### config.mk
export PLATFORM = asap7
export DESIGN_NAME = ref_bank_scheduler
export DESIGN_NICKNAME = d
export VERILOG_FILES = /design/src/rtl/ref_sched_pkg.sv /design/src/rtl/ref_loader.sv /design/src/rtl/ref_bank_scheduler.sv
export SDC_FILE = /design/constraint.sdc
export NUM_CORES = 1
export LEC_CHECK = 0
export BUFFER_PORTS_ARGS = -buffer_cell BUFx2_ASAP7_75t_R
export CAP_MARGIN = 5
export CORE_ASPECT_RATIO = 0.9
export CORE_UTILIZATION = 30
export CORNER = TC
export DETAILED_ROUTE_END_ITERATION = 10
export PLACE_DENSITY = 0.52
export REMOVE_ABC_BUFFERS = 1
export SYNTH_ARGS = -nofsm -noshare
export SYNTH_HDL_FRONTEND = slang
export SYNTH_SLANG_ARGS = --single-unit
### constraint.sdc
# times in ps, capacitances in fF
create_clock -name S_AXIS_ACLK -period 429 [get_ports S_AXIS_ACLK]
set_clock_uncertainty 20 [all_clocks]
set_input_delay 64.35 -clock S_AXIS_ACLK [delete_from_list [all_inputs] [get_ports S_AXIS_ACLK]]
set_output_delay 64.35 -clock S_AXIS_ACLK [all_outputs]
set_load 1 [all_outputs]
### src/rtl/ref_sched_pkg.sv
// Shared types and constants for the reference-bank ping-pong scheduler.
package ref_sched_pkg;

    typedef enum logic [1:0] {
        L_IDLE  = 2'b00,
        L_WRITE = 2'b01,
        L_DRAIN = 2'b10,
        L_PEND  = 2'b11
    } load_state_t;

    localparam int FRAME_CNT_W = 16;

endpackage

### src/rtl/ref_loader.sv
// Coefficient loader: writes one FRAME_LEN sequence into the inactive bank,
// flags bad lengths and holds the sequence until the top level swaps banks.
module ref_loader
    import ref_sched_pkg::*;
#(
    parameter int BRAM_DEPTH_BITS = 10,
    parameter int C_DATA_WIDTH    = 64,
    parameter int FRAME_LEN       = 1024
) (
    input  logic                      clk,
    input  logic                      rst_n,
    input  logic [C_DATA_WIDTH-1:0]   tdata,
    input  logic                      tvalid,
    input  logic                      tlast,
    output logic                      tready,
    input  logic                      active_bank,
    input  logic                      swap,
    output logic                      we,
    output logic [BRAM_DEPTH_BITS:0]  waddr,
    output logic [C_DATA_WIDTH-1:0]   wdata,
    output logic                      err,
    output load_state_t               state
);

    localparam logic [BRAM_DEPTH_BITS-1:0] LAST_IDX = BRAM_DEPTH_BITS'(FRAME_LEN - 1);

    load_state_t                state_q, state_d;
    logic [BRAM_DEPTH_BITS-1:0] wptr_q;
    logic                       beat, at_last, write_en, ready_d;

    assign beat    = tvalid & tready;
    assign at_last = (wptr_q == LAST_IDX);
    assign state   = state_q;

    always_ff @(posedge clk or negedge rst_n) begin
        if (!rst_n) state_q <= L_IDLE;
        else        state_q <= state_d;
    end

    always_comb begin
        state_d = state_q;
        case (state_q)
            L_IDLE, L_WRITE: begin
                if (beat) begin
                    if (tlast) state_d = at_last ? L_PEND : L_IDLE;
                    else       state_d = at_last ? L_DRAIN : L_WRITE;
                end
            end
            L_DRAIN: if (beat && tlast) state_d = L_IDLE;
            L_PEND:  if (swap)          state_d = L_IDLE;
            default: state_d = L_IDLE;
        endcase
    end

    always_comb begin
        write_en = beat && (state_q == L_IDLE || state_q == L_WRITE);
        ready_d  = (state_d != L_PEND);
    end

    // Ready is registered so it stays low throughout reset and rises one cycle after.
    // wptr returns to 0 at any sequence end; a pending sequence never advances it.
    always_ff @(posedge clk or negedge rst_n) begin
        if (!rst_n) begin
            tready <= 1'b0;
            wptr_q <= '0;
            we     <= 1'b0;
            waddr  <= '0;
            wdata  <= '0;
            err    <= 1'b0;
        end else begin
            tready <= ready_d;
            we     <= write_en;
            if (write_en) begin
                waddr  <= {~active_bank, wptr_q};
                wdata  <= tdata;
                wptr_q <= (tlast || at_last) ? '0 : wptr_q + BRAM_DEPTH_BITS'(1);
                if (tlast ? !at_last : at_last) err <= 1'b1;
            end
        end
    end

endmodule

### src/rtl/ref_bank_scheduler.sv
// Ping-pong reference BRAM controller: correlator read addressing, frame
// counting and frame-boundary bank swaps around the coefficient loader.
module ref_bank_scheduler
    import ref_sched_pkg::*;
#(
    parameter int BRAM_DEPTH_BITS = 10,
    parameter int C_DATA_WIDTH    = 64,
    parameter int FRAME_LEN       = 1024
) (
    input  logic                      S_AXIS_ACLK,
    input  logic                      S_AXIS_ARESETN,
    input  logic [C_DATA_WIDTH-1:0]   LOAD_TDATA,
    input  logic                      LOAD_TVALID,
    input  logic                      LOAD_TLAST,
    output logic                      LOAD_TREADY,
    input  logic                      FFT_TVALID,
    input  logic                      FFT_TREADY,
    input  logic                      FFT_TLAST,
    output logic                      BRAM_WE,
    output logic [BRAM_DEPTH_BITS:0]  BRAM_WADDR,
    output logic [C_DATA_WIDTH-1:0]   BRAM_WDATA,
    output logic [BRAM_DEPTH_BITS:0]  BRAM_RADDR,
    output logic                      ACTIVE_BANK,
    output logic                      SWAP_PENDING,
    output logic                      LOAD_ERR,
    output logic [FRAME_CNT_W-1:0]    FRAME_CNT
);

    localparam logic [BRAM_DEPTH_BITS-1:0] LAST_IDX = BRAM_DEPTH_BITS'(FRAME_LEN - 1);

    load_state_t                load_state;
    logic [BRAM_DEPTH_BITS-1:0] rptr_q;
    logic                       fft_beat, boundary, swap;

    ref_loader #(
        .BRAM_DEPTH_BITS (BRAM_DEPTH_BITS),
        .C_DATA_WIDTH    (C_DATA_WIDTH),
        .FRAME_LEN       (FRAME_LEN)
    ) u_loader (
        .clk         (S_AXIS_ACLK),
        .rst_n       (S_AXIS_ARESETN),
        .tdata       (LOAD_TDATA),
        .tvalid      (LOAD_TVALID),
        .tlast       (LOAD_TLAST),
        .tready      (LOAD_TREADY),
        .active_bank (ACTIVE_BANK),
        .swap        (swap),
        .we          (BRAM_WE),
        .waddr       (BRAM_WADDR),
        .wdata       (BRAM_WDATA),
        .err         (LOAD_ERR),
        .state       (load_state)
    );

    assign SWAP_PENDING = (load_state == L_PEND);
    assign fft_beat     = FFT_TVALID & FFT_TREADY;
    assign boundary     = fft_beat & (FFT_TLAST | (rptr_q == LAST_IDX));

    // Swap only between frames: on the closing beat, or while the reader idles at rptr 0.
    assign swap = SWAP_PENDING & (boundary | ((rptr_q == '0) & ~fft_beat));

    always_ff @(posedge S_AXIS_ACLK or negedge S_AXIS_ARESETN) begin
        if (!S_AXIS_ARESETN) begin
            rptr_q      <= '0;
            ACTIVE_BANK <= 1'b0;
            BRAM_RADDR  <= '0;
            FRAME_CNT   <= '0;
        end else begin
            if (boundary)      rptr_q <= '0;
            else if (fft_beat) rptr_q <= rptr_q + BRAM_DEPTH_BITS'(1);
            if (swap)     ACTIVE_BANK <= ~ACTIVE_BANK;
            if (boundary) FRAME_CNT   <= FRAME_CNT + FRAME_CNT_W'(1);
            BRAM_RADDR <= {ACTIVE_BANK, rptr_q};
        end
    end

endmodule

### asap7_excerpts/config.mk
# Some lines of asap7/config.mk
# The design's config.mk overrides what is set with ?=.
export DONT_USE_CELLS          = *x1p*_ASAP7* *xp*_ASAP7*
export DONT_USE_CELLS          += SDF* ICG*
export PLACE_DENSITY ?= 0.60
export MIN_ROUTING_LAYER       ?= M2
export MIN_CLK_ROUTING_LAYER   ?= M4
export MAX_ROUTING_LAYER       ?= M7
### asap7_excerpts/tech.lef
# Some lines of asap7/lef/asap7_tech_1x_201209.lef
LAYER M2
  TYPE ROUTING ;
  DIRECTION HORIZONTAL ;
  WIDTH 0.018 ;
  PITCH 0.045 0.036 ;
END M2
LAYER M3
  TYPE ROUTING ;
  DIRECTION VERTICAL ;
  PITCH 0.036 ;
  WIDTH 0.018 ;
END M3
LAYER M4
  TYPE ROUTING ;
  DIRECTION HORIZONTAL ;
  PITCH 0.048 ;
  WIDTH 0.024 ;
END M4
LAYER M5
  TYPE ROUTING ;
  DIRECTION VERTICAL ;
  PITCH 0.048 ;
  WIDTH 0.024 ;
END M5
LAYER M6
  TYPE ROUTING ;
  DIRECTION HORIZONTAL ;
  PITCH 0.064 ;
  WIDTH 0.032 ;
END M6
LAYER M7
  TYPE ROUTING ;
  DIRECTION VERTICAL ;
  PITCH 0.064 ;
  WIDTH 0.032 ;
  TYPE ROUTING ;
  DIRECTION VERTICAL ;
END M7
# Some lines of asap7/lef/asap7sc7p5t_28_R_1x_220121a.lef
SITE asap7sc7p5t
  CLASS CORE ;
  SIZE 0.054 BY 0.270 ;
END asap7sc7p5t
### asap7_excerpts/setRC.tcl
# Some lines of asap7/setRC.tcl
# Resistance in kohm and capacitance in fF, per um of wire. Final timing uses extracted values instead.
set_layer_rc -layer M2 -resistance 4.62311E-02 -capacitance 1.84542E-01
set_layer_rc -layer M3 -resistance 3.63251E-02 -capacitance 1.53955E-01
set_layer_rc -layer M4 -resistance 2.03083E-02 -capacitance 1.89434E-01
set_layer_rc -layer M5 -resistance 1.93005E-02 -capacitance 1.71593E-01
set_layer_rc -layer M6 -resistance 1.18619E-02 -capacitance 1.76146E-01
set_layer_rc -layer M7 -resistance 1.25311E-02 -capacitance 1.47030E-01
set_wire_rc -signal -resistance 3.23151E-02 -capacitance 1.73323E-01
set_wire_rc -clock -resistance 5.13971E-02 -capacitance 1.44549E-01
### asap7_excerpts/cells.lib
/* An excerpt, not the whole library; the values are those that the flow read. It holds, for a
   selection of cell families, the type with the most instances after synthesis of the first run. It
   also covers part of the worst setup path after layout of the first run. Some of that path's arcs
   have their delay table, in full. The other tables are samples, cut to their first index points.
   All files have the units and conditions of the first. Other cells, attributes and tables are
   omitted. */
/* asap7/lib/NLDM/asap7sc7p5t_AO_RVT_TT_nldm_211120.lib.gz */
library (asap7sc7p5t_AO_RVT_TT_nldm_211120) {
  delay_model : table_lookup;
  capacitive_load_unit (1,ff);
  leakage_power_unit : "1pW";
  time_unit : "1ps";
  voltage_unit : "1V";
  input_threshold_pct_fall : 50;
  input_threshold_pct_rise : 50;
  nom_temperature : 25;
  nom_voltage : 0.7;
  output_threshold_pct_fall : 50;
  output_threshold_pct_rise : 50;
  slew_lower_threshold_pct_fall : 10;
  slew_lower_threshold_pct_rise : 10;
  slew_upper_threshold_pct_fall : 90;
  slew_upper_threshold_pct_rise : 90;
  operating_conditions (PVT_0P7V_25C) {
    process : 1;
    temperature : 25;
    voltage : 0.7;
  }
  cell (AO21x1_ASAP7_75t_R) {
    area : 0.08748;
    leakage_power () {
      value : 121.333;
    }
    pin (Y) {
      direction : output;
      function : "(A1 * A2) + (B)";
    }
    pin (A1) {
      direction : input;
      capacitance : 0.556025;
    }
    pin (A2) {
      direction : input;
      capacitance : 0.57002;
    }
    pin (B) {
      direction : input;
      capacitance : 0.570737;
    }
  }
}
/* asap7/lib/NLDM/asap7sc7p5t_INVBUF_RVT_TT_nldm_220122.lib.gz */
library (asap7sc7p5t_INVBUF_RVT_TT_nldm_211120) {
  cell (BUFx2_ASAP7_75t_R) {
    area : 0.0729;
    leakage_power () {
      value : 136.426;
    }
    pin (Y) {
      direction : output;
      function : "A";
    }
    pin (A) {
      direction : input;
      capacitance : 0.534279;
    }
  }
  cell (INVx1_ASAP7_75t_R) {
    area : 0.04374;
    leakage_power () {
      value : 51.1588;
    }
    pin (Y) {
      direction : output;
      function : "!A";
    }
    pin (A) {
      direction : input;
      capacitance : 0.619928;
    }
  }
}
/* asap7/lib/NLDM/asap7sc7p5t_OA_RVT_TT_nldm_211120.lib.gz */
library (asap7sc7p5t_OA_RVT_TT_nldm_211120) {
  lu_table_template (delay_template_7x7_x1) {
    variable_1 : input_net_transition;
    variable_2 : total_output_net_capacitance;
  }
  cell (OA21x2_ASAP7_75t_R) {
    area : 0.10206;
    pin (Y) {
      direction : output;
      function : "(A1 * B) + (A2 * B)";
      timing () {
        related_pin : "A1";
        timing_sense : positive_unate;
        timing_type : combinational;
        cell_fall (delay_template_7x7_x1) {
          index_1 ("5, 10, 20, 40, 80, 160, 320");
          index_2 ("1.44, 2.88, 5.76, 11.52, 23.04, 46.08, 92.16");
          values ( \
            "23.8591, 27.3456, 33.0815, 43.1277, 62.1637, 99.7438, 174.61", \
            "25.1168, 28.5936, 34.3381, 44.4101, 63.4601, 101.034, 175.903", \
            "27.6404, 31.1131, 36.8611, 46.9376, 66.0017, 103.549, 178.44", \
            "32.2388, 35.7356, 41.5246, 51.5884, 70.4543, 108.009, 182.874", \
            "39.1001, 42.8197, 48.804, 59.0562, 78.017, 115.582, 190.418", \
            "49.133, 53.105, 59.41, 69.9982, 89.3092, 126.96, 201.885", \
            "63.2581, 67.6833, 74.4906, 85.5832, 104.962, 142.539, 217.486" \
          );
        }
      }
    }
    pin (A1) {
      direction : input;
      capacitance : 0.554684;
    }
    pin (A2) {
      direction : input;
      capacitance : 0.584891;
    }
    pin (B) {
      direction : input;
      capacitance : 0.572654;
    }
  }
}
/* asap7/lib/NLDM/asap7sc7p5t_SEQ_RVT_TT_nldm_220123.lib */
library (asap7sc7p5t_SEQ_RVT_TT_nldm_220123) {
  lu_table_template (delay_template_7x7) {
    variable_1 : input_net_transition;
    variable_2 : total_output_net_capacitance;
  }
  power_lut_template (passive_power_template_7x1) {
    variable_1 : input_transition_time;
  }
  cell (DFFASRHQNx1_ASAP7_75t_R) {
    area : 0.37908;
    leakage_power () {
      value : 288.555;
    }
    pin (QN) {
      direction : output;
      function : "IQN";
      timing () {
        related_pin : "CLK";
        timing_sense : non_unate;
        timing_type : rising_edge;
        cell_fall (delay_template_7x7) {
          index_1 ("5, 10, 20, 40, 80, 160, 320");
          index_2 ("0.72, 1.44, 2.88, 5.76, 11.52, 23.04, 46.08");
          values ( \
            "52.3163, 58.133, 67.2161, 80.6453, 102.26, 141.037, 216.121", \
            "54.0278, 59.8579, 68.9454, 82.3745, 103.994, 142.767, 217.848", \
            "57.3852, 63.2169, 72.3062, 85.7377, 107.359, 146.133, 221.215", \
            "63.0432, 68.8819, 77.9739, 91.4094, 113.046, 151.79, 226.828", \
            "71.2421, 77.1001, 86.1947, 99.6339, 121.274, 160.028, 235.072", \
            "82.509, 88.3227, 97.4044, 110.844, 132.466, 171.227, 246.26", \
            "97.6352, 103.419, 112.47, 125.896, 147.549, 186.348, 261.403" \
          );
        }
      }
    }
    pin (CLK) {
      direction : input;
      capacitance : 0.462899;
      internal_power () {
        when : "(!D * !RESETN * !SETN * !QN)";
        rise_power (passive_power_template_7x1) {
          index_1 ("5, 10, 20");
          values ( \
            "0.267014, 0.264108, 0.259228" \
          );
        }
      }
    }
    pin (D) {
      direction : input;
      capacitance : 0.561679;
    }
    pin (RESETN) {
      direction : input;
      capacitance : 0.73979;
    }
    pin (SETN) {
      direction : input;
      capacitance : 1.07945;
    }
    ff (IQN,IQNN) {
      clear : "!SETN";
      clocked_on : "CLK";
      next_state : "!D";
      preset : "!RESETN";
    }
  }
}
/* asap7/lib/NLDM/asap7sc7p5t_SIMPLE_RVT_TT_nldm_211120.lib.gz */
library (asap7sc7p5t_SIMPLE_RVT_TT_nldm_211120) {
  lu_table_template (delay_template_7x7_x1) {
    variable_1 : input_net_transition;
    variable_2 : total_output_net_capacitance;
  }
  cell (AND2x2_ASAP7_75t_R) {
    area : 0.08748;
    leakage_power () {
      value : 149.786;
    }
    pin (Y) {
      direction : output;
      function : "(A * B)";
    }
    pin (A) {
      direction : input;
      capacitance : 0.483326;
    }
    pin (B) {
      direction : input;
      capacitance : 0.526322;
    }
  }
  cell (OR4x1_ASAP7_75t_R) {
    area : 0.10206;
    pin (Y) {
      direction : output;
      function : "(A) + (B) + (C) + (D)";
      timing () {
        related_pin : "B";
        timing_sense : positive_unate;
        timing_type : combinational;
        cell_fall (delay_template_7x7_x1) {
          index_1 ("5, 10, 20, 40, 80, 160, 320");
          index_2 ("0.72, 1.44, 2.88, 5.76, 11.52, 23.04, 46.08");
          values ( \
            "34.338, 38.4063, 45.0185, 56.0514, 75.7499, 113.464, 188.187", \
            "35.3552, 39.434, 46.0291, 57.0658, 76.7878, 114.492, 189.221", \
            "37.5363, 41.6042, 48.1986, 59.2439, 78.9521, 116.69, 191.4", \
            "42.1769, 46.2311, 52.866, 63.899, 83.5631, 121.275, 196.013", \
            "49.3899, 53.6617, 60.4896, 71.8317, 91.7006, 129.451, 204.191", \
            "60.6361, 65.0833, 72.185, 83.6649, 103.801, 142.077, 216.887", \
            "78.3083, 83.2131, 90.7215, 102.581, 122.955, 161.18, 236.412" \
          );
        }
      }
    }
    pin (A) {
      direction : input;
      capacitance : 0.596175;
    }
    pin (B) {
      direction : input;
      capacitance : 0.551855;
    }
    pin (C) {
      direction : input;
      capacitance : 0.547777;
    }
    pin (D) {
      direction : input;
      capacitance : 0.567232;
    }
  }
}
# ---- Word-level counts from Yosys, hierarchy flattened
# Cells that the tools add are included.
dict set report classes {
  mul 0
  n_mux 11
  shifts 0
  div_mod_pow 0
  n_lt_le_gt_ge 0
  addsub 3
  n_reduce_logical 10
  n_eq_ne 6
  n_bitwise 9
}
# op count
set op_table {}
lappend op_table {{$mux W10} 3}
lappend op_table {{$add A10 B1 Y10 const B} 2}
lappend op_table {{$eq A10 B10 Y1 const B} 2}
lappend op_table {{$add A16 B1 Y16 const B} 1}
lappend op_table {{$mux W2} 6}
lappend op_table {{$logic_not A10 Y1} 1}
lappend op_table {{$pmux W2 S3} 1}
lappend op_table {{$and A1 B1 Y1} 5}
lappend op_table {{$eq A2 B2 Y1 const B} 2}
lappend op_table {{$eq A2 B1 Y1 const B} 1}
lappend op_table {{$logic_and A1 B1 Y1} 2}
lappend op_table {{$logic_not A2 Y1} 1}
lappend op_table {{$logic_or A1 B1 Y1} 2}
lappend op_table {{$ne A2 B2 Y1 const B} 1}
lappend op_table {{$not A1 Y1} 2}
lappend op_table {{$or A1 B1 Y1} 2}
lappend op_table {{$reduce_and A2 Y1} 1}
lappend op_table {{$reduce_bool A2 Y1} 1}
lappend op_table {{$reduce_or A2 Y1} 1}
lappend op_table {{$logic_not A1 Y1} 1}
lappend op_table {{$mux W1} 1}
dict set report word_totals {
  memories 0
  wordCells 50
  input_bits 71
  reg_bits 128
  latch_bits 0
  romBits 0
  ramBits 0
  output_inout_bits 107
}

# ---- Depth between registers and ports, before layout
# Gate-level depths: netlist of the first run.
dict set report depth {
  depth_word 8
  mapped_depth 7
  ltp_nobuf 5
}

# ---- Modules after synthesis
# A second synthesis of the first run with hierarchy kept.
dict set report unflattened {
  hier_cells 565
  area_unflattened_um2 84.666
}
# mod seq_area_each_um2 cells_each n_inst area_per_inst_um2
set modules_own_cells {}
lappend modules_own_cells {ref_loader 34.117 390 1 57.431}
lappend modules_own_cells {ref_bank_scheduler 14.405 175 1 27.235}

# ---- Worst setup path after synthesis of the first run
# Ideal clock, no wire load.
dict set report synth_timing {
  kind {register to register}
  start {reg rptr_q[3]}
  end {reg FRAME_CNT[2]}
  period_less_slack_ps 323.1
  arrival_time_ps 284.2
  setup_ps 18.9
  stages_incl_launch_ff 7
  slack_ps 105.9
  n_path_buf 1
  required_time_ps 390.1
  path_cell_list {DFFASRHQNx1 -> OR4x1 -> OR3x1 -> OA21x2 -> BUFx3 -> OR3x1 -> XNOR2x2}
}
dict set report synth_between {
  elab_chain_len 3
}
# element line_no
set synth_rtl {}
lappend synth_rtl {{start: declaration} ref_bank_scheduler.sv:32} ;# logic [BRAM_DEPTH_BITS-1:0] rptr_q;
lappend synth_rtl {{start signal: assignment} ref_bank_scheduler.sv:70} ;# else if (fft_beat) rptr_q <= rptr_q + BRAM_DEPTH_BITS'(1);
lappend synth_rtl {{$eq A10 B10 Y1} ref_bank_scheduler.sv:57} ;# assign boundary = fft_beat & (FFT_TLAST | (rptr_q == LAST_IDX));
lappend synth_rtl {{$or A1 B1 Y1} ref_bank_scheduler.sv:57}
lappend synth_rtl {{$and A1 B1 Y1} ref_bank_scheduler.sv:57}
lappend synth_rtl {{end signal: assignment} ref_bank_scheduler.sv:72} ;# if (boundary) FRAME_CNT <= FRAME_CNT + FRAME_CNT_W'(1);
lappend synth_rtl {{end: declaration} ref_bank_scheduler.sv:26} ;# output logic [FRAME_CNT_W-1:0] FRAME_CNT
# No other way between the ends.
# A chain may end at the register's enable or synchronous reset.

# ---- Worst setup path after layout of the first run
dict set report layout_timing {
  start {reg rptr_q[3]}
  end {reg FRAME_CNT[4]}
}
# The elaborated chain is that of the path after synthesis.

# ---- Cells and area after synthesis of the first run, for the excerpt's cell types
# cell count total_area_um2
set synth_cells_by_type {}
lappend synth_cells_by_type {DFFASRHQNx1 128 48.522}
lappend synth_cells_by_type {INVx1 124 5.424}
lappend synth_cells_by_type {AND2x2 73 6.386}
lappend synth_cells_by_type {AO21x1 68 5.949}
lappend synth_cells_by_type {BUFx2 20 1.458}
lappend synth_cells_by_type {OR4x1 13 1.327}
lappend synth_cells_by_type {OA21x2 12 1.225}
lappend synth_cells_by_type {{other types (20)} 106 11.620}
lappend synth_cells_by_type {{all cells} 544 81.910}

# ---- Worst setup path after layout of the first run, arc by arc
# With extracted wires. A load is pins plus wire; the timer also models wire resistance, so a delay can differ from the table's value at that load.
dict set report layout_launch {
  kind {register to register}
  launch_clock_arrival_ps 84.6
}
# cell pins edge_in_out input_wire_delay_ps in_slew_ps load_fF cell_delay_ps
set layout_arcs {}
lappend layout_arcs {DFFASRHQNx1 {CLK -> QN} {rise -> fall} 0.0 15.9 4.48 78.2}
lappend layout_arcs {OR4x1 {B -> Y} {fall -> fall} 0.3 50.8 1.92 50.4}
lappend layout_arcs {OR3x1 {C -> Y} {fall -> fall} 0.1 23.4 1.86 37.1}
lappend layout_arcs {OA21x2 {A1 -> Y} {fall -> fall} 0.2 20.7 13.63 48.1}
lappend layout_arcs {OR5x1 {E -> Y} {fall -> fall} 3.3 57.5 0.88 54.8}
lappend layout_arcs {XNOR2x2 {B -> Y} {fall -> rise} 0.1 17.4 0.68 30.2}
dict set report layout_capture {
  arrival_time_ps 387.4
  required_time_ps 472.9
  slack_ps 85.6
}

==> results of run 1 <==
==> metal layers <==
layer	track usage, %	routed length [um]
M2	16.6	830
M5	2.00	64
M3	11.3	780
M7	0	0
M6	0	0
M4	3.32	200
==> layout make-up <==
class                      count  area (um^2)  share of cell area (%)
sequential                   128         48.5                    43.1
multi-input combinational    270         26.4                    23.4
timing repair buffer         249         18.4                    16.3
tie                          128         5.60                    4.97
inverter                     124         5.44                    4.83
clock buffer                  21         4.05                    3.60
tap                          114         3.32                    2.95
clock inverter                11        0.948                   0.841
==> metrics by stage <==
step / utilization (%) / hold WS [ps] / setup WS, ps
after floorplan: - / 23.2 / -304
after global placement: 38.5 / 37.2 / 92.3
after detailed placement: 38.5 / 37.5 / 90.7
after CTS: 42.1 / 7.30 / 85.0
after global routing: 42.1 / 4.59 / 77.7
final: 42.1 / 6.33 / 85.6
==> where the power goes <==
group / leakage [uW] / switching (uW) / internal (uW)
clock: 0.00712 / 154 / 206
sequential: 0.0215 / 26.7 / 327
combinational: 0.0463 / 97.3 / 107
==> worst register-to-register path, stage delays in order (launching register included) <==
cell         delay, ps
DFFASRHQNx1         78
OR4x1               51
OR3x1               37
OA21x2              48
OR5x1               58
XNOR2x2             30
==> worst max-delay path by stage <==
| stage | to | from | slack [ps] | depth (start not counted) |
|---|---|---|---|---|
| finish | FRAME_CNT[4]$_DFFE_PN0P_ | rptr_q[3]$_DFFE_PN0P_ | 86 | 5 |
| CTS | FRAME_CNT[4]$_DFFE_PN0P_ | rptr_q[3]$_DFFE_PN0P_ | 85 | 5 |
| global placement | FRAME_CNT[4]$_DFFE_PN0P_ | rptr_q[3]$_DFFE_PN0P_ | 92 | 5 |
| floorplan | u_loader.tready$_DFF_PN0_ | u_loader.state[1]$_DFF_PN0_ | -304 | 5 |
| global route | FRAME_CNT[4]$_DFFE_PN0P_ | rptr_q[3]$_DFFE_PN0P_ | 78 | 5 |
| detailed placement | FRAME_CNT[4]$_DFFE_PN0P_ | rptr_q[3]$_DFFE_PN0P_ | 91 | 5 |
==> flip-flops by register name, summed over array words and instances (netlist names) <==
register,cells
ACTIVE_BANK,1
BRAM_RADDR,11
FRAME_CNT,16
rptr_q,10
u_loader.err,1
u_loader.state,2
u_loader.tready,1
u_loader.waddr,11
u_loader.wdata,64
u_loader.we,1
u_loader.wptr_q,10
==> cell families (layout without fill, tap and decap cells) <==
family,Yosys count,after routing
xor gates and xnor gates,21,21
DFF,128,128
and+or+nand+nor,155,155
buffers and inverters,145,405
other,1,128
AOI/OAI and AO/OA,94,94
==> synth_stat cells, types with 2 or more instances <==
cell type and count:
DFFASRHQNx1 128, AND3x1 14, AOI21x1 2, AO21x1 68
OR5x1 5, BUFx2 20, AND4x1 2, XNOR2x1 4
INVx1 124, NOR2x1 4, OR4x1 13, OR3x1 13
OAI21x1 8, AND2x2 73, NAND2x1 18, OA21x2 12
OR2x2 11, XNOR2x2 15, XOR2x2 2
==> what timing repair did <==
item / in CTS / in global routing
endpoints found under the hold margin: 96 / 0
setup endpoints to repair: 0 / 0
setup buffers: 0 / 0
hold buffers: 65 / 0
==> impl_results.md, run 1 <==
- Global-route congestion overflow total: 0
- Post-CTS sizing: 0
- Crit start category: flop
- Clock tree from TritonCTS: done
- Critical-path cell list: OR4x1 -> OR3x1 -> OA21x2 -> OR5x1 -> XNOR2x2
- Max-slew headroom at the worst pin: 42.8%
- Required time of the critical path: 473 ps
- Clock latency on the worst-skew pair: 85 ps
- Quantity of I/O buffers inserted on ports: 177
- Number of inserted filler cells in the final layout: 1395
- Outcome: complete, no violations
- Delay of the slowest cell on the worst path: 78 ps
- Worst r2r dst: FRAME_CNT[4]$_DFFE_PN0P_
- Fraction of the yosys area taken by sequential cells: 59.2%
- Synthesized-area fraction occupied by and/or/nand/nor cells: 17.1%
- Global-route wire length before repair: 2950 um
- Final setup violation count: 0
- Average routed wire per standard cell: 1.79 um
- Detailed-router iteration count before antenna repair: 3
- CTS Sinks: 128
- Number of max-slew violations in the final report: 0
- Die Footprint: 343 um^2
- Pin count of the biggest net entering global routing: 66
- Share of post-route cells with drive strength above 1: 42.6%
- Hold WC Path Type: input pin to asynchronous set/reset pin
- Flop and latch count out of synthesis: 128
- Slowest cell on the critical path: DFFASRHQNx1
- Avg Inst Size Synth: 0.151 um^2
- Post-layout min period: 343 ps
- Average vias per placed instance: 5.82
- Fmax: 2910 MHz
- Largest area contributor in the netlist: DFFASRHQNx1
- Buffers plus inverters on the worst setup path: 0
- Non-filler cells in the finished layout: 1045
- Final net count: 989
- DR DRC count: 0
- Depth of the CTS H-tree: 4
- Adder-cell share of the synthesized area: 0%
- Buffers from clock root to sink, at most: 2
- Total clock buffers created by CTS: 17
- Transition time at the pin with the least slew margin: 183 ps
- RSZ-0062 raised after global routing: no
- Largest vdd supply drop: 2.36 mV
- Top library cells by usage in the layout, fill and taps aside: BUFx2 (242), DFFASRHQNx1 (128), TIEHIx1 (128)
- Overall track demand over capacity in global routing: 6.68%
- CP max FO: 18
- Total placed cells including tap cells: 948
- Via count of the first global-routing pass: 5661
- Post-synth ARST share: 100%
- Clock-pin slew of the registers on the worst-case setup and hold paths: 16 ps
- Core box area: 268 um^2
- Logic depth of the worst register-to-register path: 5
- Count of pins on the block boundary: 178
- Die W: 19.4 um
- Die outline height: 17.7 um
- Cell Area, Synth: 81.9 um^2
- Top cells by area in the synthesized netlist: DFFASRHQNx1 (59%), AND2x2 (7.8%), AO21x1 (7.3%)
- Number of distinct standard cells referenced by the synthesized netlist: 27
- Number of placement rows: 57
- Dominant delay contributor by cell family on the critical path: simple AND/OR/NAND/NOR gates
- CTS Root Buffer Type: BUFx4
- Post-route setup TNS: 0 ps
- Area of all placed cells without fillers: 113 um^2
- Leading cell type in the layout, fill and taps excluded: BUFx2
- Final worst path period share: 80.1%
- Dominant combinational cell family by area after synthesis: simple AND/OR/NAND/NOR gates
- Total power of the final layout: 918 uW
- Vias after detailed routing: 6086
- Sum of routed wire length over all layers: 1880 um
- Post-synthesis compound-gate area fraction: 10.9%
- Xor/xnor share of the synthesized area: 4.18%
- Start of the worst register-to-register path: rptr_q[3]$_DFFE_PN0P_
- RePlAce Congestion: 0.544
- Diodes inserted: 0
- Critical Path AT: 387 ps
- Fin. Hold Viols: 0
- Register-to-register setup slack: 86 ps
- Effective utilization at floorplan: 30.6%
- Area fraction of the dominant cell type after synthesis: 59.2%
- Area grow syn2layout: 37.5%
- Max-cap check violation count: 0
- Synth warnings: 1
- Gate count after technology mapping: 544
- Detailed placer's ending HPWL: 1310 um
- CP Capture Type: flop
- Power per unit of standard cell area: 8150 nW/um^2
- Top FF cell, synth: DFFASRHQNx1
- Crit path kind: flop to flop
- Leak pwr: 0.0749 uW
- Remaining antenna violation count: 0
- Iter 0 DRT Violations: 120
- Post-placement cell area: 103 um^2
No activity file was read; power rests on OpenSTA's default activity.
==> run 2: changes to the inputs <==
==> constraint.sdc (replaced) <==
# times in ps, capacitances in fF
create_clock -name S_AXIS_ACLK -period 340 [get_ports S_AXIS_ACLK]
set_clock_uncertainty 20 [all_clocks]
set_input_delay 51 -clock S_AXIS_ACLK [delete_from_list [all_inputs] [get_ports S_AXIS_ACLK]]
set_output_delay 51 -clock S_AXIS_ACLK [all_outputs]
set_load 1 [all_outputs]
==> run 2 against run 1 <==
  * Routed wire length grew 3.3%
  * Die area is the same
  * Critical path depth is the same
  * Final cell count grew 6.6%
  * Critical path type unchanged
  * Largest power group unchanged
  * Highest routed layer unchanged
==> impl_results.md, run 2 (same netlist as run 1, synthesis figures left out) <==
- Final net count: 1059 (was 989)
- Pin count of the biggest net entering global routing: 62 (was 66)
- Count of pins on the block boundary: 178 (unchanged)
- Worst r2r dst: FRAME_CNT[4]$_DFFE_PN0P_ (unchanged)
- Critical Path AT: 368 ps (was 387 ps)
- Switch Pwr: 357 uW (was 278 uW)
- Die outline height: 17.7 um (unchanged)
- Start of the worst register-to-register path: rptr_q[5]$_DFFE_PN0P_ (was rptr_q[3]$_DFFE_PN0P_)
- Vias after detailed routing: 6350 (was 6086)
- DR DRC count: 0 (unchanged)
- Crit start category: flop (unchanged)
- Required time of the critical path: 383 ps (was 473 ps)
- Outcome: complete, no violations (unchanged)
- Fmax: 3080 MHz (was 2910 MHz)
- Iter 0 DRT Violations: 135 (was 120)
- Transition time at the pin with the least slew margin: 149 ps (was 183 ps)
- Post CTS Setup Buffer Count: 0 (unchanged)
- Clock latency on the worst-skew pair: 83 ps (was 85 ps)
- Die Footprint: 343 um^2 (unchanged)
- Number of placement rows: 57 (unchanged)
- CTS Root Buffer Type: BUFx4 (unchanged)
- Post-place setup slack: 18.5 ps (was 90.7 ps)
- CP max FO: 18 (unchanged)
- Sum of routed wire length over all layers: 1940 um (was 1880 um)
- Final setup violation count: 0 (unchanged)
- Via count of the first global-routing pass: 5815 (was 5661)
- Quantity of I/O buffers inserted on ports: 177 (unchanged)
- Average routed wire per standard cell: 1.74 um (was 1.79 um)
- Leak pwr: 0.0812 uW (was 0.0749 uW)
- Power per unit of standard cell area: 10000 nW/um^2 (was 8150 nW/um^2)
- Detailed-router iteration count before antenna repair: 4 (was 3)
- Length of routed wiring on M2: 866 um (was 830 um)
- Effective utilization at floorplan: 30.6% (unchanged)
- Overall track demand over capacity in global routing: 6.84% (was 6.68%)
- Part of the total power dissipated in combinational logic: 24.9% (was 22.3%)
- Flip-flop count of the largest register, all copies and words added: 64 (unchanged)
- Die W: 19.4 um (unchanged)
- Diodes inserted: 0 (unchanged)
- Wire length on M3: 820 um (was 780 um)
- Total power of the final layout: 1180 uW (was 918 uW)
- Clock-pin slew of the registers on the worst-case setup and hold paths: 16 ps (about the same)
- Hold WC Path Type: input pin to flop (was input pin to asynchronous set/reset pin)
- Min-Delay Endpoint: u_loader.wdata[23]$_DFFE_PN0P_
- Final-layout worst hold slack: 4.51 ps (was 6.33 ps)
- Remaining antenna violation count: 0 (unchanged)
- Most flops, register: u_loader.wdata (unchanged)
- Area of all placed cells without fillers: 118 um^2 (was 113 um^2)
- Sw frac: 30.3% (about the same)
- Total clock buffers created by CTS: 17 (unchanged)
- CTS Sinks: 128 (unchanged)
- Depth of the CTS H-tree: 4 (unchanged)
- Quantity of hold-fixing buffers added after cts: 102 (was 65)
- RePlAce Congestion: 0.542 (was 0.544)
- Largest vdd supply drop: 2.71 mV (was 2.36 mV)
- CP Capture Type: flop (unchanged)
- Source of the worst hold timing path: LOAD_TDATA[23]
- Post-Route Utilization: 44.1% (was 42.1%)
- Leading cell type in the layout, fill and taps excluded: BUFx2 (unchanged)
- Crit path kind: flop to flop (unchanged)
- Min-Delay Path Depth: 4
- Max-cap check violation count: 0 (unchanged)
- Buffers from clock root to sink, at most: 2 (unchanged)
- Number of inserted filler cells in the final layout: 1395 (unchanged)
- Post-layout min period: 325 ps (was 343 ps)
- Logic depth of the worst register-to-register path: 5 (unchanged)
- Detailed placer's ending HPWL: 1310 um (about the same)
- Max-slew headroom at the worst pin: 53.4% (was 42.8%)
- Fin. Hold Viols: 0 (unchanged)
- Core box area: 268 um^2 (unchanged)
- Post-placement cell area: 104 um^2 (was 103 um^2)
- Cell internal power dissipation: 823 uW (was 640 uW)
- Registers with the highest flip-flop counts: u_loader.wdata (64), FRAME_CNT (16) (unchanged)
- Register-to-register setup slack: 15 ps (was 86 ps)
- Setup slack after layout: 15.2 ps (was 85.6 ps)
- Total M4 wirelength after detailed routing: 184 um (was 200 um)
- Top library cells by usage in the layout, fill and taps aside: BUFx2 (296), DFFASRHQNx1 (128), TIEHIx1 (128) (was BUFx2 (242), DFFASRHQNx1 (128), TIEHIx1 (128))
- Clock tree from TritonCTS: done (unchanged)
- Global-route congestion overflow total: 0 (unchanged)
- Final worst path period share: 95.5% (was 80.1%)
- Global-route wire length before repair: 3030 um (was 2950 um)
- Average vias per placed instance: 5.70 (was 5.82)
- Sequential power share: 37.0% (was 38.5%)
- Number of max-slew violations in the final report: 0 (unchanged)
- Fraction of power consumed by the clock network: 38.1% (was 39.2%)
- Area grow syn2layout: 44.0% (was 37.5%)
- RSZ-0062 raised after global routing: no (unchanged)
- Share of post-route cells with drive strength above 1: 46.6% (was 42.6%)
- Post-CTS sizing: 0 (unchanged)
run 2: cell types whose count changed in the layout (fill, tap and decap cells not counted):
cell | previous run | this run
BUFx2 | 242 | 296
BUFx3 | 5 | 19
INVx3 | 5 | 3
INVx4 | 2 | 4
BUFx10 | 19 | 18
BUFx6f | 2 | 3
BUFx8 | 0 | 1
run 2: cell type report:
| type | instances | area (um^2) | share of cell area, % |
|---|---|---|---|
| repair buffers | 319 | 23.8 | 20.2 |
| clock inverters | 11 | 0.977 | 0.828 |
| multi-input cells | 270 | 26.4 | 22.4 |
| tie cells | 128 | 5.60 | 4.75 |
| inverters | 124 | 5.44 | 4.61 |
| well taps | 114 | 3.32 | 2.82 |
| flip-flops and latches | 128 | 48.5 | 41.1 |
| clock buffers | 20 | 3.95 | 3.35 |
run 2: per-stage QoR:
stage / setup TNS, ps / instances
global placement: 0 / 963
detailed placement: 0 / 963
finish: 0 / 1114
floorplan: -29854 / 650
global route: 0 / 1114
CTS: 0 / 1096
run 2: power by group through the flow:
stage	clock network, uW	logic [uW]	registers (uW)
floorplan	0	154	449
global placement	0	271	444
detailed placement	0	271	445
CTS	460	292	438
global route	475	311	440
finish	450	293	437
run 2: worst max-delay path by stage:
stage / startpoint / slack, ps / end
after global routing: rptr_q[5]$_DFFE_PN0P_ / 6 / FRAME_CNT[4]$_DFFE_PN0P_
after floorplan: u_loader.state[1]$_DFF_PN0_ / -393 / u_loader.tready$_DFF_PN0_
after CTS: rptr_q[5]$_DFFE_PN0P_ / 13 / FRAME_CNT[4]$_DFFE_PN0P_
after detailed placement: FRAME_CNT[2]$_DFFE_PN0P_ / 18 / FRAME_CNT[14]$_DFFE_PN0P_
final: rptr_q[5]$_DFFE_PN0P_ / 15 / FRAME_CNT[4]$_DFFE_PN0P_
after global placement: FRAME_CNT[2]$_DFFE_PN0P_ / 22 / FRAME_CNT[14]$_DFFE_PN0P_
run 2: critical path, stage by stage (launching register included):
cell and delay, ps:
DFFASRHQNx1 61, OR4x1 48, OR3x1 38, OA21x2 48, OR5x1 56, XNOR2x2 30
run 2: routing by layer:
| metal | vias to the layer above | part of all wire, % | track usage [%] |
|---|---|---|---|
| M5 | 0 | 3.4 | 2.10 |
| M7 | - | 0 | 0 |
| M6 | 0 | 0 | 0 |
| M4 | 79 | 9.5 | 2.73 |
| M1 | 2426 | - | - |
| M2 | 3461 | 45 | 17.3 |
| M3 | 384 | 42 | 11.8 |
==> run 3: changes to the inputs <==
--- a/config.mk
+++ b/config.mk
@@ -5,6 +5,7 @@
 export SDC_FILE = /design/constraint.sdc
 export NUM_CORES = 1
 export LEC_CHECK = 0
+export ABC_AREA = 1
 export BUFFER_PORTS_ARGS = -buffer_cell BUFx2_ASAP7_75t_R
 export CAP_MARGIN = 5
 export CORE_ASPECT_RATIO = 0.9
==> run 3 against run 2 <==
  * Synthesized area grew 6.4%
  * Sequential share of layout area shrank 1.7 points
  * Register-to-register slack gained 25 ps
  * Core utilization shrank 1.0 points
  * Synthesized cell count grew 11%
  * Clock-buffer cell count shrank 1
  * Worst hold slack lost 0.66 ps
  * Sequential power shrank 6.9%
  * Clock power is essentially flat
  * Critical endpoint is now SWAP_PENDING
  * Largest power group unchanged
==> impl_results.md, run 3 <==
- Outcome: complete, no violations (unchanged)
- Remaining antenna violation count: 0 (unchanged)
- Vias after detailed routing: 7012 (was 6350)
- Gate count after technology mapping: 605 (was 544)
- Leak pwr: 0.0860 uW (was 0.0812 uW)
- Part of the total power dissipated in combinational logic: 22.4% (was 24.9%)
- Most repeated cell in the gate-level netlist after synthesis: INVx1 (was DFFASRHQNx1)
- Fmax: 3180 MHz (was 3080 MHz)
- Registers with the highest flip-flop counts: u_loader.wdata (64), FRAME_CNT (16) (unchanged)
- CTS Root Buffer Type: BUFx4 (unchanged)
- Crit path kind: flop to primary output (was flop to flop)
- Die outline height: 18.2 um (was 17.7 um)
- Effective utilization at floorplan: 30.5% (was 30.6%)
- Detailed placer's ending HPWL: 1420 um (was 1310 um)
- Hold WC Path Type: input pin to flop (unchanged)
- Fraction of power consumed by the clock network: 40.8% (was 38.1%)
- Largest vdd supply drop: 3.29 mV (was 2.71 mV)
- Post-layout min period: 314 ps (was 325 ps)
- Switch Pwr: 358 uW (was 357 uW)
- Overall track demand over capacity in global routing: 7.06% (was 6.84%)
- Max-cap check violation count: 0 (unchanged)
- Via count of the first global-routing pass: 6261 (was 5815)
- Pin count of the biggest net entering global routing: 73 (was 62)
- Avg Inst Size Synth: 0.144 um^2 (was 0.151 um^2)
- Clock-pin slew of the registers on the worst-case setup and hold paths: 16 ps (about the same)
- Clock tree from TritonCTS: done (unchanged)
- Synth warnings: 1 (unchanged)
- Sw frac: 32.4% (was 30.3%)
- Detailed-router iteration count before antenna repair: 4 (unchanged)
- RSZ-0062 raised after global routing: no (unchanged)
- Clock latency on the worst-skew pair: 86 ps (was 83 ps)
- Slowest cell on the critical path: DFFASRHQNx1 (unchanged)
- Core box area: 286 um^2 (was 268 um^2)
- CP max FO: 72 (was 18)
- Share of post-route cells with drive strength above 1: 37.5% (was 46.6%)
- Final worst path period share: 92.5% (was 95.5%)
- Global-route congestion overflow total: 0 (unchanged)
- Flop and latch count out of synthesis: 128 (unchanged)
- Delay of the slowest cell on the worst path: 63 ps (was 61 ps)
- CTS Sinks: 128 (unchanged)
- Total power of the final layout: 1100 uW (was 1180 uW)
- Average routed wire per standard cell: 1.79 um (was 1.74 um)
- Iter 0 DRT Violations: 210 (was 135)
- Most flops, register: u_loader.wdata (unchanged)
- Max-slew headroom at the worst pin: 31.0% (was 53.4%)
- RePlAce Congestion: 0.560 (was 0.542)
- Top library cells by usage in the layout, fill and taps aside: BUFx2 (312), INVx1 (135), DFFASRHQNx1 (128), TIEHIx1 (128), AND3x1 (89) (was BUFx2 (296), DFFASRHQNx1 (128), TIEHIx1 (128))
- Average vias per placed instance: 5.95 (was 5.70)
- Largest area contributor in the netlist: DFFASRHQNx1 (unchanged)
- Area fraction of the dominant cell type after synthesis: 55.7% (was 59.2%)
- Critical-path cell list: BUFx10 -> NOR2x2 -> BUFx2 (was OR4x1 -> OR3x1 -> OA21x2 -> OR5x1 -> XNOR2x2)
- Top cells by area in the synthesized netlist: DFFASRHQNx1 (56%), AND3x1 (8.9%), AO21x1 (8.7%) (was DFFASRHQNx1 (59%), AND2x2 (7.8%), AO21x1 (7.3%))
- Diodes inserted: 0 (unchanged)
- Total clock buffers created by CTS: 17 (unchanged)
- Leading cell type in the layout, fill and taps excluded: BUFx2 (unchanged)
- Required time of the critical path: 269 ps (was 383 ps)
- Fin. Hold Viols: 0 (unchanged)
- Die Footprint: 363 um^2 (was 343 um^2)
- Critical Path AT: 243 ps (was 368 ps)
- CP Capture Type: primary output (was flop)
- Sequential power share: 36.8% (was 37.0%)
- Post-synth ARST share: 100% (unchanged)
- Count of pins on the block boundary: 178 (unchanged)
- Area grow syn2layout: 41.1% (was 44.0%)
- Number of inserted filler cells in the final layout: 1477 (was 1395)
- Final net count: 1118 (was 1059)
- Cell internal power dissipation: 747 uW (was 823 uW)
- Cell Area, Synth: 87.2 um^2 (was 81.9 um^2)
- List of most frequent post-synthesis cells: INVx1 (135), DFFASRHQNx1 (128), AND3x1 (89), AO21x1 (87), NAND2x1 (34) (was DFFASRHQNx1 (128), INVx1 (124), AND2x2 (73), AO21x1 (68), BUFx2 (20))
- Total area of multi-input combinational cells: 29.6 um^2 (was 26.4 um^2)
- Final setup violation count: 0 (unchanged)
- Storage element area: 48.5 um^2 (unchanged)
- Sum of routed wire length over all layers: 2100 um (was 1940 um)
- Fraction of the yosys area taken by sequential cells: 55.7% (was 59.2%)
- Depth of the CTS H-tree: 4 (unchanged)
- Power per unit of standard cell area: 8980 nW/um^2 (was 10000 nW/um^2)
- Flip-flop count of the largest register, all copies and words added: 64 (unchanged)
- Final-layout worst hold slack: 3.85 ps (was 4.51 ps)
- Top FF cell, synth: DFFASRHQNx1 (unchanged)
- DR DRC count: 0 (unchanged)
- Buffers from clock root to sink, at most: 2 (unchanged)
- Number of max-slew violations in the final report: 0 (unchanged)
- Transition time at the pin with the least slew margin: 221 ps (was 149 ps)
- Number of distinct standard cells referenced by the synthesized netlist: 31 (was 27)
- Quantity of I/O buffers inserted on ports: 177 (unchanged)
- Die W: 20.0 um (was 19.4 um)
- Number of placement rows: 59 (was 57)
- Crit start category: flop (unchanged)
- Global-route wire length before repair: 3260 um (was 3030 um)
[run 3: critical path, delay by kind of cell, from the launching register on]
family	cells	cell delay, ps
flip-flops	1	63
AND/OR/NAND/NOR	1	26
buffers and inverters	2	69
[run 3: per-layer routing]
metal  track usage (%)  up-vias  part of all wire [%]  wire [um]
M4                2.47       82                   9.8        206
M7                   0        -                     0          0
M5                2.10        0                   3.4         72
M2                18.5     3852                    46        961
M1                   -     2623                     -          -
M6                   0        0                     0          0
M3                11.9      455                    41        862
[run 3: final cells by class]
class                   count  area share, %
clock buffers              19           2.96
clock inverters            13           1.21
inverters                 141           5.10
multi-input cells         307           24.1
flip-flops and latches    128           39.4
well taps                 118           2.80
tie cells                 128           4.55
repair buffers            324           19.9
[run 3: cell families (layout without fill, tap and decap cells)]
logic type | after synthesis | after routing | synth area share, %
compound gates | 109 | 109 | 11.7
xor+xnor | 10 | 10 | 1.89
buf+inv | 169 | 497 | 10.4
flops | 128 | 128 | 55.7
other cells | 1 | 128 | 0.0502
simple gates | 188 | 188 | 20.3
[run 3: repair_timing]
item	CTS	global route
gates resized for setup	2	1
endpoints found under the hold margin	120	0
setup endpoints to repair	1	1
setup buffers	0	0
hold buffers	135	0
[run 3: stage by stage]
step | cell area [um^2] | cells | setup TNS [ps] | setup slack, ps | utilization [%]
2_1_floorplan | 89.9 | 704 | -9698 | -158 | -
6_report | 123 | 1178 | 0 | 25.6 | 43.1
5_1_grt | 123 | 1178 | 0 | 5.88 | 43.1
3_5_place_dp | 108 | 1011 | 0 | 43.6 | 37.8
4_1_cts | 123 | 1178 | 0 | 4.54 | 43.1
3_3_place_gp | 108 | 1011 | 0 | 46.7 | 37.8
[run 3: power by group through the flow]
stage	combinational [uW]	clock [uW]	sequential, uW
after floorplan	137	0	412
after global placement	222	0	414
after detailed placement	222	0	414
after CTS	249	459	407
after global routing	263	473	409
final	247	451	407
[run 3: path summary, 6_finish.rpt]
path	cells past startpoint	start	endpoint	slack, ps
max	3	u_loader.state[1]$_DFF_PN0_	SWAP_PENDING	26
min in group asynchronous	4	S_AXIS_ARESETN	u_loader.wdata[46]$_DFFE_PN0P_	8
max in group asynchronous	4	S_AXIS_ARESETN	u_loader.wdata[6]$_DFFE_PN0P_	195
max reg2reg	6	rptr_q[5]$_DFFE_PN0P_	FRAME_CNT[9]$_DFFE_PN0P_	40
min reg2reg	1	FRAME_CNT[13]$_DFFE_PN0P_	FRAME_CNT[13]$_DFFE_PN0P_	38
min	4	FFT_TLAST	rptr_q[4]$_DFFE_PN0P_	4
